## config.mk

```make
export PLATFORM = asap7
export DESIGN_NAME = hb_domain_responder_flat
export DESIGN_NICKNAME = d
export VERILOG_FILES = /design/src/rtl/hb_domain_if.sv /design/src/rtl/hb_domain_responder.sv /design/src/flat_wrapper.sv
export SDC_FILE = /design/constraint.sdc
export NUM_CORES = 1
export LEC_CHECK = 0
export BUFFER_PORTS_ARGS = -buffer_cell BUFx4_ASAP7_75t_R
export CORE_UTILIZATION = 44
export CORNER = BC
export CTS_BUF_LIST = BUFx4_ASAP7_75t_R BUFx8_ASAP7_75t_R
export DETAILED_ROUTE_END_ITERATION = 8
export PLACE_DENSITY = 0.64
export SYNTH_ARGS = -nofsm -noshare
export SYNTH_HDL_FRONTEND = slang
export SYNTH_SLANG_ARGS = --single-unit
```

## constraint.sdc

```tcl
# times in ps, capacitances in fF
create_clock -name clk -period 306 [get_ports clk]
set_clock_uncertainty 15 [all_clocks]
set_input_delay 15.3 -clock clk [delete_from_list [all_inputs] [get_ports clk]]
set_output_delay 15.3 -clock clk [all_outputs]
set_load 1 [all_outputs]
```

## src/rtl/hb_domain_if.sv

```systemverilog
// Per-domain HB bus bundle: controller (master) drives selects and mapped
// fields, the domain responder (slave) returns read data and finish strobes.
interface hb_domain_if #(
    parameter int ADDR_WIDTH = 8
);
    logic                  ren;
    logic                  wen;
    logic [ADDR_WIDTH-1:0] raddr;
    logic [ADDR_WIDTH-1:0] waddr;
    logic [31:0]           wdata;
    logic [1:0]            write_width;
    logic [31:0]           rdata;
    logic                  read_finish;
    logic                  write_finish;

    modport master (
        output ren, wen, raddr, waddr, wdata, write_width,
        input  rdata, read_finish, write_finish
    );

    modport slave (
        input  ren, wen, raddr, waddr, wdata, write_width,
        output rdata, read_finish, write_finish
    );
endinterface

```

## src/rtl/hb_domain_responder.sv

```systemverilog
// HB domain responder: register scratchpad with independent read/write
// channels, each finishing after a fixed number of wait states.
module hb_domain_responder #(
    parameter int ADDR_WIDTH = 8,
    parameter int DEPTH      = 16,
    parameter int READ_WAIT  = 1,
    parameter int WRITE_WAIT = 2
) (
    input  logic        clk,
    input  logic        rst_n,
    hb_domain_if.slave  bus
);
    localparam int          IDX_W  = ADDR_WIDTH - 2;
    localparam int          MEM_AW = $clog2(DEPTH);
    localparam logic [3:0]  RWAIT  = 4'(READ_WAIT);
    localparam logic [3:0]  WWAIT  = 4'(WRITE_WAIT);

    logic [3:0]  rcnt_q, rcnt_d;
    logic [3:0]  wcnt_q, wcnt_d;
    logic [31:0] mem_q [DEPTH];
    logic [31:0] mem_d [DEPTH];

    logic [IDX_W-1:0] ridx, widx;
    logic             rin_range, win_range;
    logic             rfin, wfin;
    logic [3:0]       be;
    logic [31:0]      wlane;
    logic             unused_addr_bits;

    assign ridx      = bus.raddr[ADDR_WIDTH-1:2];
    assign widx      = bus.waddr[ADDR_WIDTH-1:2];
    assign rin_range = 32'(ridx) < DEPTH;
    assign win_range = 32'(widx) < DEPTH;

    // Finish strobes depend only on select and counter, never on data.
    assign rfin = bus.ren && (rcnt_q == RWAIT);
    assign wfin = bus.wen && (wcnt_q == WWAIT);

    assign bus.read_finish  = rfin;
    assign bus.write_finish = wfin;

    // Reads return the whole aligned word; byte offset is irrelevant.
    assign unused_addr_bits = ^bus.raddr[1:0];

    always_comb begin
        bus.rdata = 32'h0;
        if (rfin && rin_range)
            bus.rdata = mem_q[ridx[MEM_AW-1:0]];
    end

    always_comb begin
        rcnt_d = 4'd0;
        if (bus.ren && !rfin)
            rcnt_d = rcnt_q + 4'd1;
        wcnt_d = 4'd0;
        if (bus.wen && !wfin)
            wcnt_d = wcnt_q + 4'd1;
    end

    // Byte-enable decode; misaligned and reserved widths yield no enables.
    always_comb begin
        be    = 4'b0000;
        wlane = bus.wdata;
        case (bus.write_width)
            2'd0: begin
                be    = 4'b0001 << bus.waddr[1:0];
                wlane = {4{bus.wdata[7:0]}};
            end
            2'd1: begin
                wlane = {2{bus.wdata[15:0]}};
                if (!bus.waddr[0])
                    be = bus.waddr[1] ? 4'b1100 : 4'b0011;
            end
            2'd2: begin
                if (bus.waddr[1:0] == 2'b00)
                    be = 4'b1111;
            end
            default: be = 4'b0000;
        endcase
    end

    always_comb begin
        for (int i = 0; i < DEPTH; i++)
            mem_d[i] = mem_q[i];
        if (wfin && win_range) begin
            for (int b = 0; b < 4; b++)
                if (be[b])
                    mem_d[widx[MEM_AW-1:0]][8*b +: 8] = wlane[8*b +: 8];
        end
    end

    // Reset wins over a write finishing in the same cycle.
    always_ff @(posedge clk) begin
        if (!rst_n) begin
            rcnt_q <= 4'd0;
            wcnt_q <= 4'd0;
            for (int i = 0; i < DEPTH; i++)
                mem_q[i] <= 32'h0;
        end else begin
            rcnt_q <= rcnt_d;
            wcnt_q <= wcnt_d;
            for (int i = 0; i < DEPTH; i++)
                mem_q[i] <= mem_d[i];
        end
    end
endmodule

```

## src/flat_wrapper.sv

```systemverilog
// flat-port wrapper written by rule: the top's interface ports become plain ports
module hb_domain_responder_flat 
#(
    parameter int ADDR_WIDTH = 8,
    parameter int DEPTH      = 16,
    parameter int READ_WAIT  = 1,
    parameter int WRITE_WAIT = 2
)
  (clk, rst_n, bus_ren, bus_wen, bus_raddr, bus_waddr, bus_wdata, bus_write_width, bus_rdata, bus_read_finish, bus_write_finish);
  hb_domain_if #(.ADDR_WIDTH(ADDR_WIDTH)) bus_i ();
  input  logic clk;
  input  logic rst_n;
  input wire logic [$bits(bus_i.ren)-1:0] bus_ren;
  input wire logic [$bits(bus_i.wen)-1:0] bus_wen;
  input wire logic [$bits(bus_i.raddr)-1:0] bus_raddr;
  input wire logic [$bits(bus_i.waddr)-1:0] bus_waddr;
  input wire logic [$bits(bus_i.wdata)-1:0] bus_wdata;
  input wire logic [$bits(bus_i.write_width)-1:0] bus_write_width;
  output wire logic [$bits(bus_i.rdata)-1:0] bus_rdata;
  output wire logic [$bits(bus_i.read_finish)-1:0] bus_read_finish;
  output wire logic [$bits(bus_i.write_finish)-1:0] bus_write_finish;
  assign bus_i.ren = bus_ren;
  assign bus_i.wen = bus_wen;
  assign bus_i.raddr = bus_raddr;
  assign bus_i.waddr = bus_waddr;
  assign bus_i.wdata = bus_wdata;
  assign bus_i.write_width = bus_write_width;
  assign bus_rdata = bus_i.rdata;
  assign bus_read_finish = bus_i.read_finish;
  assign bus_write_finish = bus_i.write_finish;
  hb_domain_responder #(.ADDR_WIDTH(ADDR_WIDTH), .DEPTH(DEPTH), .READ_WAIT(READ_WAIT), .WRITE_WAIT(WRITE_WAIT)) u_core (.clk(clk), .rst_n(rst_n), .bus(bus_i));
endmodule
```

# Word-level counts from Yosys, hierarchy flattened

Memories as Yosys holds them, arrays and structs flattened.
Index checks and enable logic that the tools add are counted.

Add/subtract/negate cells: 2
Magnitude comparators: 4
Eq/ne operators: 4
Shift-type cells: 1
Muxes and demuxes: 44
Bitwise gates (word level): 17
Reduce and logical (&&, ||, !) cells: 13

Operators with widths:

| kind                                                | count |
|---|---|
| 2-to-1 mux 512 bit                                  | 8 |
| bitwise mux 512 bit                                 | 4 |
| 2-to-1 mux 32 bit                                   | 18 |
| demux 32 bit (select 4 bit)                         | 4 |
| case mux 32 bit (2 select lines)                    | 1 |
| 2-to-1 mux 24 bit                                   | 1 |
| 2-to-1 mux 16 bit                                   | 1 |
| bitwise OR 1 bit                                    | 16 |
| < comparator 6 x 5 -> 1 bit, second input constant  | 2 |
| 2-to-1 mux 4 bit                                    | 3 |
| case mux 4 bit (3 select lines)                     | 1 |
| adder 4 x 1 -> 4 bit, second input constant         | 2 |
| 2-to-1 mux 8 bit                                    | 1 |
| logical AND 1 bit                                   | 7 |
| >= comparator 5 bit, second input constant          | 1 |
| < comparator 5 x 1 -> 1 bit, second input constant  | 1 |
| NOT 4 -> 5 bit                                      | 1 |
| equality test 4 x 1 -> 1 bit, second input constant | 1 |
| equality test 4 x 2 -> 1 bit, second input constant | 1 |
| logical NOT 2 bit                                   | 2 |
| AND reduction 2 bit                                 | 2 |
| << shifter 1 x 2 -> 4 bit, first input constant     | 1 |
| equality test 2 x 1 -> 1 bit, second input constant | 1 |
| equality test 2 bit, second input constant          | 1 |
| other kinds (2)                                     | 4 |

Bits in registers: 8
RAM bits: 512
Input bits: 54
Memories: 1

Memory list:

| memory       | words | bits a word | rd ports | clocked after memory_dff | write ports | RTL line                  | RTL |
|---|---|---|---|---|---|---|---|
| u_core.mem_q | 16    | 32          | 17       | 0                        | 16          | hb_domain_responder.sv:20 | `logic [31:0] mem_q [DEPTH];` |

# Logic depth before layout (Yosys ltp)

Gate-level depths: netlist (run 1).

Depth after elaboration: 18
Depth in mapped cells: 9
Gate-level depth less buffers: 5

# Worst setup path after synthesis (run 1)

OpenSTA, ideal clock, no wires.

Path kind: register to register
From: register u_core.wcnt_q[2]
To: memory u_core.mem_q[12][6]
Library setup time: 15.2 ps
Arrival: 211.7 ps
Required time: 275.8 ps
Setup slack: 64.2 ps
Stages on the path, launching flop included: 9
Path buffers: 3
Clock period less this slack: 241.8 ps
Cell sequence: DFFHQNx1 -> NAND2x1 -> OR5x2 -> BUFx6f -> OR3x1 -> BUFx6f -> BUFx12f -> NAND2x1 -> OA211x2

RTL lines:

| what                   | RTL line                   | RTL |
|---|---|---|
| start, declared        | hb_domain_responder.sv:19  | `logic [3:0] wcnt_q, wcnt_d;` |
| start signal, assigned | hb_domain_responder.sv:101 | `wcnt_q <= wcnt_d;` |
| end, declared          | hb_domain_responder.sv:20  |  |

# Final worst setup path (run 1)

From: register u_core.rcnt_q[0]
To: output port bus_rdata[20]

Word-level cells in the longest chain between the ends: 4

Ends and longest elaborated chain:

| what                         | RTL line                   | RTL |
|---|---|---|
| start, declared              | hb_domain_responder.sv:18  | `logic [3:0] rcnt_q, rcnt_d;` |
| start signal, assigned       | hb_domain_responder.sv:100 | `rcnt_q <= rcnt_d;` |
| equality test 4 x 1 -> 1 bit | hb_domain_responder.sv:36  | `assign rfin = bus.ren && (rcnt_q == RWAIT);` |
| logical AND 1 bit            | hb_domain_responder.sv:36  |  |
| logical AND 1 bit            | hb_domain_responder.sv:47  | `if (rfin && rin_range)` |
| 2-to-1 mux 32 bit            | hb_domain_responder.sv:47  |  |
| end, declared                | flat_wrapper.sv:19         | `output wire logic [$bits(bus_i.rdata)-1:0] bus_rdata;` |

No other way between the ends.

==> impl_metrics.csv, run 1 <==
group,metric,value,unit
yosys,syn_area,387,um^2
outcome,status,"finished clean",
routing,ant_nets,0,
layout,regArea,152,um^2
global_route,use_m4,2.41,%
yosys,synth_seq_area_share,39.2,%
layout,layout_commonest_cell,"AO21x1",
layout,nNetsFinal,3254,
power,p_clk_share,42.7,%
power,p_per_area,12800,nW/um^2
layout,antennaDiodeCount,0,
layout,synthToLayoutAreaGrowth,5.87,%
global_route,grt_max_degree,133,
routing,drcViolationCount,0,
timing,tns,0,ps
clocking,cts_buffer_depth,3,
layout,layout_common_cells,"AO21x1 (522), DFFHQNx1 (519), INVx1 (449)",
routing,drt-pass1-iter-count,4,
die,start_util,44.4,%
worst_setup_path,criticalPathCategory,"flop to primary output",
timing,finalWorstSetupSlack,3.90,ps
routing,vias,29600,
power,power_frac_comb,8.3,%
worst_setup_path,worst_ep_arrival_time,272,ps
die,die_h,31.6,um
timing,slew_headroom,42.5,%
yosys,ys_ff_latch,520,
place,place_worst_setup_slack,33.4,ps
layout,drive_above_1_share,28.4,%
die,die_width,31.6,um
power,swShare,23.3,%
timing,setup_viol,0,
yosys,postSynthCellCount,3205,
yosys,synth_nets,3259,
routing,wl_per_cell,2.82,um
global_route,grt-busiest-layer,"M2",
die,ios,88,
place,port-buffer-count,85,
layout,fillers,4349,
power,vdd_drop_max,5.13,mV
power,p_seq_share,49.0,%
worst_setup_path,r2r_start,"u_core.wcnt_q[2]",
layout,multi_input_comb_area,193,um^2
timing,finalCritPeriodShare,98.7,%
hold_path,hold_class,"primary input to flop",
power,power_leakage,290,nW
hold_path,hp-start,"rst_n",
routing,routed_wl,9.92,mm
yosys,ys_warn_count,1,
timing,fin_crit,302,ps
global_route,grt.total_usage,11.5,%
power,p_total,5.25,mW
timing,tightest_slew,184,ps
hold_path,holdPathStages,3,
yosys,synthDistinctLibCells,29,
place,gp_congestion,0.596,
timing,slew_viol_final,0,
global_route,grt_remaining_overflow,0,
die,die-area,1000,um^2
die,core_area,871,um^2
yosys,avgSynthCellArea,0.121,um^2
timing,whs,4.03,ps
clocking,root_buffer,"BUFx8",
timing,grt_setup_unrepaired,"true",
flow_run,cap_violations,0,
die,rows,109,
worst_setup_path,startpoint_type,"flop",
clocking,numCtsBuffers,60,
place,dpl.hpwl,6.36,mm
timing,finalHoldViolations,0,
clocking,cts_tree,"done",
worst_setup_path,endpoint_kind,"primary output",
clocking,insertion_delay,71,ps
worst_setup_path,cp.required,276,ps
worst_setup_path,r2r-end,"u_core.mem_q[4][1]",
global_route,m3_usage,24.8,%
clocking,clkSinkCount,520,
global_route,grt_pass1_vias,26200,
timing,fmax,3310,MHz
routing,drtIter0Drc,801,
clocking,clkTransAtPathRegs,12,ps
hold_path,holdPathEnd,"u_core.mem_q[10][3]",
power,internal_power,4.02,mW
worst_setup_path,critPathMaxFanout,8,
routing,viasPerCell,8.41,
clocking,htree_levels,2,
worst_setup_path,reg2regPathDepth,5,
power,switchingPower,1.22,mW
global_route,grt_pass1_wl,14.6,mm
worst_setup_path,r2r_slack,33,ps
global_route,grt_use_m2,25.9,%
final cells by class:
class / count / area share [%]
well taps: 273 / 1.94
repair buffers: 206 / 5.11
flip-flops and latches: 520 / 37.0
clock buffers: 99 / 3.84
multi-input cells: 1960 / 47.1
inverters: 452 / 4.85
clock inverters: 7 / 0.118
registers in the layout, indices dropped and copies added, names as in the netlist:
name / count
u_core.mem_q: 512
u_core.rcnt_q: 4
u_core.wcnt_q: 4
how the worst max path moves through the flow:
stage,slack [ps],to,depth (start not counted),startpoint
after floorplan,64,u_core.mem_q[12][6],8,u_core.wcnt_q[2]
after global placement,34,bus_rdata[5],7,u_core.rcnt_q[0]
after detailed placement,33,bus_rdata[5],7,u_core.rcnt_q[0]
after CTS,-3,bus_rdata[20],8,u_core.rcnt_q[0]
after global routing,-8,bus_rdata[20],8,u_core.rcnt_q[0]
final,4,bus_rdata[20],8,u_core.rcnt_q[0]
synthesized netlist by cell type (all sizes together):
cell type,count,area (um^2)
NOR2,57,4.99
OA21,10,1.02
DFFHQN,520,152
AND3,276,24.1
AO222,32,5.60
AND2,61,5.34
OR5,2,0.248
BUF,273,22.9
AND4,44,4.49
INV,452,19.8
OA211,448,52.3
AO211,17,3.97
OAI21,18,2.10
AOI211,2,0.350
AOI21,1,0.117
XOR2,2,0.321
AND5,2,0.233
OR3,57,4.99
OR4,43,4.39
NAND2,336,29.4
AO21,523,45.8
OR2,27,2.36
XNOR2,2,0.321
layer usage:
metal	vias to the layer above	routed length, um
M2	16300	3540
M1	11100	-
M5	0	310
M4	242	1020
M3	2020	5050
M7	-	0
M6	0	0
what timing repair did:
item | CTS | global route
hold buffers | 49 | 0
setup endpoints to repair | 32 | 32
pin swaps | 13 | 3
gates resized for setup | 27 | 16
setup buffers | 4 | 1
hold endpoints to repair | 172 | 0
gates cloned | 4 | 0
stage by stage:
| stage | area (um^2) | std cells | utilization, % |
|---|---|---|---|
| after global placement | 387 | 3353 | 44.5 |
| after CTS | 409 | 3516 | 47.0 |
| after global routing | 409 | 3517 | 47.0 |
| after detailed placement | 387 | 3353 | 44.5 |
| final | 409 | 3517 | 47.0 |
| after floorplan | 387 | 3205 | - |
power groups by stage:
stage | Clock, mW | Combinational [mW] | Sequential (mW)
after CTS | 2.25 | 0.430 | 2.57
after global routing | 2.34 | 0.449 | 2.57
after detailed placement | 0 | 0.415 | 2.65
after floorplan | 0 | 0.344 | 2.65
final | 2.24 | 0.436 | 2.57
after global placement | 0 | 0.412 | 2.65
critical path: stages, from the launching register on:
cell      delay (ps)
DFFHQNx2          43
INVx1              8
AND5x1            31
AND3x4            25
AND3x4            27
BUFx12f           16
BUFx12f           13
AO222x2           20
BUFx6f            13
cells by family (layout without fill, tap and decap cells):
group	Yosys count	in the layout	synth area share (%)
AO/OA/AOI/OAI	1051	1051	28.7
buffers and inverters	725	764	11.0
XOR/XNOR	4	4	0.166
AND/OR/NAND/NOR	905	905	20.8
flip-flops	520	520	39.2
Power figures use the tool's default switching activity.
==> run 2: changes to the inputs <==
--- a/config.mk
+++ b/config.mk
@@ -8,9 +8,10 @@
 export BUFFER_PORTS_ARGS = -buffer_cell BUFx4_ASAP7_75t_R
 export CORE_UTILIZATION = 44
 export CORNER = BC
-export CTS_BUF_LIST = BUFx4_ASAP7_75t_R BUFx8_ASAP7_75t_R
 export DETAILED_ROUTE_END_ITERATION = 8
 export PLACE_DENSITY = 0.64
+export REMOVE_ABC_BUFFERS = 1
 export SYNTH_ARGS = -nofsm -noshare
 export SYNTH_HDL_FRONTEND = slang
 export SYNTH_SLANG_ARGS = --single-unit
+export TNS_END_PERCENT = 50
==> run 2 against run 1 <==
The flow now finishes with violations (setup timing). Cell area decreased by 0.61%. First-iteration DRC count rose by 14%. Sequential share of layout area grew 0.23 points. Total power is 4.7% lower. Core utilization down 0.28 points. Fmax shrank 2.2%. Largest power group unchanged.
==> impl_metrics.csv, run 2 (same netlist as run 1, synthesis figures left out) <==
group,metric,value,unit
hold_path,holdPathStages,5,
die,ios,88,
clocking,root_buffer,"BUFx8",
outcome,violations,"setup timing",
power,vdd_drop_max,9.24,mV
routing,viasPerCell,8.54,
timing,finalCritPeriodShare,101,%
clocking,clkSinkCount,520,
layout,layout_commonest_cell,"AO21x1",
place,port-buffer-count,85,
worst_setup_path,reg2regPathDepth,6,
die,core_area,871,um^2
routing,vias,29700,
worst_setup_path,worst_ep_arrival_time,279,ps
routing,routed_wl,9.87,mm
die,die-area,1000,um^2
worst_setup_path,cp_common_cell,"AND3x4",
timing,finalWorstSetupSlack,-2.89,ps
timing,fmax,3240,MHz
clocking,cts_tree,"done",
power,p_total,5.00,mW
worst_setup_path,endpoint_kind,"primary output",
die,rows,109,
layout,nNetsFinal,3236,
timing,grt_setup_unrepaired,"true",
die,start_util,44.4,%
global_route,grt.total_usage,11.4,%
worst_setup_path,path_cells,"INVx1 > AND5x1 > AND3x4 > AND3x4 > BUFx12f > AO222x2 > BUFx6f",
clocking,numCtsBuffers,28,
global_route,grt_pass1_vias,25900,
routing,wl_per_cell,2.84,um
power,power_leakage,288,nW
timing,slew_viol_final,0,
outcome,status,"complete, but fails checks",
layout,drive_above_1_share,27.5,%
power,p_per_area,12300,nW/um^2
die,die_width,31.6,um
flow_run,cap_violations,0,
worst_setup_path,startpoint_type,"flop",
worst_setup_path,critPathMaxFanout,8,
layout,synthToLayoutAreaGrowth,5.23,%
layout,largest_reg_flops,512,
worst_setup_path,crit_slowest_cell,"DFFHQNx2",
timing,slew_headroom,44.6,%
routing,drt-pass1-iter-count,4,
layout,layout_common_cells,"AO21x1 (522), DFFHQNx1 (519), INVx1 (449)",
layout,top_regs,"u_core.mem_q: 512 flops, u_core.rcnt_q: 4 flops, u_core.wcnt_q: 4 flops",
global_route,grt_pass1_wl,14.6,mm
timing,finalHoldViolations,0,
worst_setup_path,cp_slowest_stage_delay,44,ps
routing,drcViolationCount,0,
clocking,clkTransAtPathRegs,16,ps
layout,regMostFlops,"u_core.mem_q",
clocking,htree_levels,1,
layout,antennaDiodeCount,0,
timing,setup_viol,15,
routing,drtIter0Drc,917,
place,gp_congestion,0.577,
hold_path,hold_class,"primary input to flop",
timing,tightest_slew,177,ps
layout,final_util,46.7,%
timing,fin_crit,309,ps
worst_setup_path,criticalPathCategory,"flop to primary output",
die,die_h,31.6,um
global_route,grt_max_degree,132,
clocking,cts_buffer_depth,3,
worst_setup_path,cp.required,276,ps
global_route,grt_remaining_overflow,0,
place,dpl.hpwl,6.33,mm
routing,ant_nets,0,
clocking,insertion_delay,77,ps
## run 2: metal layers
layer | routed length (um) | vias to the layer above | global-route usage, %
M7 | 0 | - | 0
M1 | - | 11000 | -
M3 | 4810 | 2050 | 23.3
M6 | 0 | 0 | 0
M4 | 1040 | 153 | 1.91
M2 | 3790 | 16500 | 28.0
M5 | 232 | 2 | 1.92
## run 2: worst paths after layout
kind,from,to,slack (ps)
setup / recovery,u_core.rcnt_q[0],bus_rdata[11],-3
hold / removal,bus_wdata[3],u_core.mem_q[14][3],4
setup reg to reg,u_core.wcnt_q[2],u_core.mem_q[5][0],22
hold reg to reg,u_core.wcnt_q[2],u_core.wcnt_q[2],36
## run 2: worst max-delay path: cells and delay by family, from the launching register on
kind                   cells  cell delay (ps)
and+or+nand+nor            3               84
AOI/OAI and AO/OA          1               25
buffers and inverters      3               37
DFF                        1               44
## run 2: power breakdown
part           switching [mW]  internal (mW)
clock network           0.945           1.05
logic                   0.290          0.157
registers             0.00122           2.56
total                    1.24           3.76
## run 2: cell type report
type,count,area [um^2]
Fill cell,4365,464
Clock inverter,7,0.846
Tap cell,273,7.96
Timing Repair Buffer,220,22.5
Multi-Input combinational cell,1960,193
Inverter,452,19.8
Clock buffer,45,11.3
Sequential cell,520,152
## run 2: per-stage QoR
step	setup TNS [ps]	cells	worst slack, ps	hold slack, ps	area (um^2)
after detailed placement	0	3340	27.9	20.3	387
after global placement	0	3340	31.4	19.8	387
final	-16.5	3477	-2.89	3.80	407
after global routing	-189	3477	-9.86	1.25	407
after CTS	-4.92	3477	-1.61	0.156	407
after floorplan	-12974	2932	-246	-0.238	364
## run 2: repair_timing
| item | in CTS | in global routing |
|---|---|---|
| pin swaps | 32 | 1 |
| hold endpoints to repair | 386 | 0 |
| setup buffers | 3 | 0 |
| gates resized for setup | 54 | 10 |
| setup endpoints to repair | 32 | 32 |
| hold buffers | 78 | 0 |
| gates cloned | 4 | 0 |
==> run 3: changes to the inputs <==
--- a/config.mk
+++ b/config.mk
@@ -6,10 +6,11 @@
 export NUM_CORES = 1
 export LEC_CHECK = 0
 export BUFFER_PORTS_ARGS = -buffer_cell BUFx4_ASAP7_75t_R
-export CORE_UTILIZATION = 44
+export CORE_MARGIN = 1
+export CORE_UTILIZATION = 63
 export CORNER = BC
 export DETAILED_ROUTE_END_ITERATION = 8
-export PLACE_DENSITY = 0.64
+export PLACE_DENSITY = 0.85
 export REMOVE_ABC_BUFFERS = 1
 export SYNTH_ARGS = -nofsm -noshare
 export SYNTH_HDL_FRONTEND = slang
==> run 3 against run 2 <==
The run now ends clean. Fmax is 1.3% higher. Register-to-register slack worse by 6 ps. Clock power is 5% lower. Flip-flop and latch count stayed put. Setup slack better by 3.9 ps. Sequential share of layout area is 0.30 points higher. Cell area is 0.79% lower. Critical endpoint is now bus_rdata[28]. Largest cell class unchanged.
==> impl_metrics.csv, run 3 (same netlist as run 1, synthesis figures left out) <==
group,metric,value,unit
worst_setup_path,endpoint_kind,"primary output",
layout,synthToLayoutAreaGrowth,4.40,%
timing,finalWorstSetupSlack,1.03,ps
worst_setup_path,criticalPathCategory,"flop to primary output",
global_route,grt.total_usage,14.8,%
clocking,cts_tree,"done",
hold_path,hold_class,"primary input to flop",
layout,drive_above_1_share,27.5,%
worst_setup_path,r2r-end,"u_core.mem_q[11][1]",
layout,layout_commonest_cell,"AO21x1",
routing,drt-pass1-iter-count,4,
timing,fmax,3280,MHz
global_route,grt_max_degree,78,
routing,wl_m4,1.37,mm
die,die_h,26.8,um
timing,slew_headroom,57.4,%
clocking,cts_buffer_depth,3,
routing,drcViolationCount,0,
clocking,insertion_delay,73,ps
timing,grt_setup_unrepaired,"true",
routing,wl_per_cell,2.69,um
worst_setup_path,worstSetupStartpoint,"u_core.rcnt_q[0]",
routing,drtIter0Drc,1009,
die,rows,91,
layout,design_area,404,um^2
worst_setup_path,worst_ep_arrival_time,275,ps
timing,tightest_slew,136,ps
place,dpl.hpwl,5.80,mm
layout,regMostFlops,"u_core.mem_q",
clocking,htree_levels,1,
clocking,clkSinkCount,520,
die,ios,88,
worst_setup_path,reg2regPathDepth,6,
die,core_area,608,um^2
clocking,numCtsBuffers,26,
worst_setup_path,critPathCapture,"bus_rdata[28]",
global_route,grt_pass1_wl,13.8,mm
layout,fillers,3008,
place,gp_congestion,0.605,
layout,top_regs,"u_core.mem_q: 512 flops, u_core.rcnt_q: 4 flops, u_core.wcnt_q: 4 flops",
layout,layout_common_cells,"AO21x1 (522), DFFHQNx1 (519), INVx1 (449)",
timing,fin_crit,305,ps
timing,finalCritPeriodShare,99.7,%
power,vdd_drop_max,5.11,mV
timing,slew_viol_final,0,
routing,viasPerCell,8.85,
global_route,grt_pass1_vias,26300,
worst_setup_path,critPathMaxFanout,8,
routing,routed_wl,9.12,mm
layout,stdcell_count,3384,
global_route,grt_remaining_overflow,0,
power,p_per_area,12100,nW/um^2
worst_setup_path,startpoint_type,"flop",
outcome,status,"finished clean",
routing,vias,30000,
die,die_width,26.8,um
worst_setup_path,r2r_slack,15,ps
routing,ant_nets,0,
layout,antennaDiodeCount,0,
routing,drt-m2-wl,2.95,mm
routing,wl_m3,4.55,mm
timing,finalHoldViolations,0,
die,start_util,63.6,%
place,place_area,384,um^2
layout,nNetsFinal,3236,
power,power_leakage,289,nW
die,die-area,717,um^2
clocking,root_buffer,"BUFx8",
place,port-buffer-count,85,
timing,setup_viol,0,
worst_setup_path,r2r_start,"u_core.wcnt_q[2]",
flow_run,cap_violations,0,
place,place_worst_setup_slack,24.7,ps
place,dp_cells,3261,
worst_setup_path,cp.required,276,ps
layout,largest_reg_flops,512,
clocking,clkTransAtPathRegs,17,ps
-- run 3: worst min-delay path by stage --
stage                        from              endpoint  slack, ps  cells after the start
detailed placement        bus_ren      u_core.rcnt_q[3]         20                      2
global route        bus_wdata[21]  u_core.mem_q[14][21]        0.3                      5
floorplan                 bus_ren      u_core.rcnt_q[1]       -0.2                      1
global placement          bus_ren      u_core.rcnt_q[1]         20                      2
finish              bus_wdata[19]  u_core.mem_q[14][19]          1                      5
CTS                       bus_ren      u_core.rcnt_q[1]        0.4                      7
-- run 3: metrics by stage --
| step | power [mW] | hold slack, ps | TNS (ps) | util [%] |
|---|---|---|---|---|
| after floorplan | 2.89 | -0.238 | -12974 | - |
| after global placement | 3.05 | 19.6 | 0 | 63.3 |
| after detailed placement | 3.06 | 20.0 | 0 | 63.3 |
| after CTS | 4.89 | 0.396 | 0 | 66.1 |
| after global routing | 4.97 | 0.334 | -79.6 | 66.4 |
| final | 4.90 | 1.24 | 0 | 66.4 |
-- run 3: power by group --
part / internal, mW / total [mW] / switching (mW)
combinational: 0.153 / 0.438 / 0.284
clock: 0.977 / 1.91 / 0.934
sequential: 2.55 / 2.56 / 0.000836
-- run 3: worst max-delay path, cell delays in order (launching register included) --
cell and delay (ps):
DFFHQNx2 44, INVx1 8, AND5x1 32, AND3x4 24
AND3x4 29, BUFx12f 17, AO222x2 26, BUFx6f 13
-- run 3: what timing repair did --
action | CTS | global route
setup endpoints to repair | 32 | 33
gates resized for setup | 18 | 62
hold buffers | 67 | 0
pin swaps | 18 | 33
gates cloned | 2 | 3
hold endpoints to repair | 273 | 0
setup buffers | 2 | 1
-- run 3: cell type report --
type	count	area, um^2	area share [%]
clock buffer	37	10.3	2.55
clock inverter	11	1.08	0.267
inverter	452	19.8	4.92
multi-input combinational	1960	193	47.8
sequential	520	152	37.6
tap	182	5.31	1.31
timing repair buffer	222	22.7	5.62
-- run 3: metal layers --
metal	vias to the layer above	GRT usage, %	share of wire, %
M4	220	3.04	15
M2	16100	34.8	32
M6	2	0	0.066
M7	-	0.0867	0.066
M1	11000	-	-
M5	8	2.55	2.5
M3	2647	31.1	50
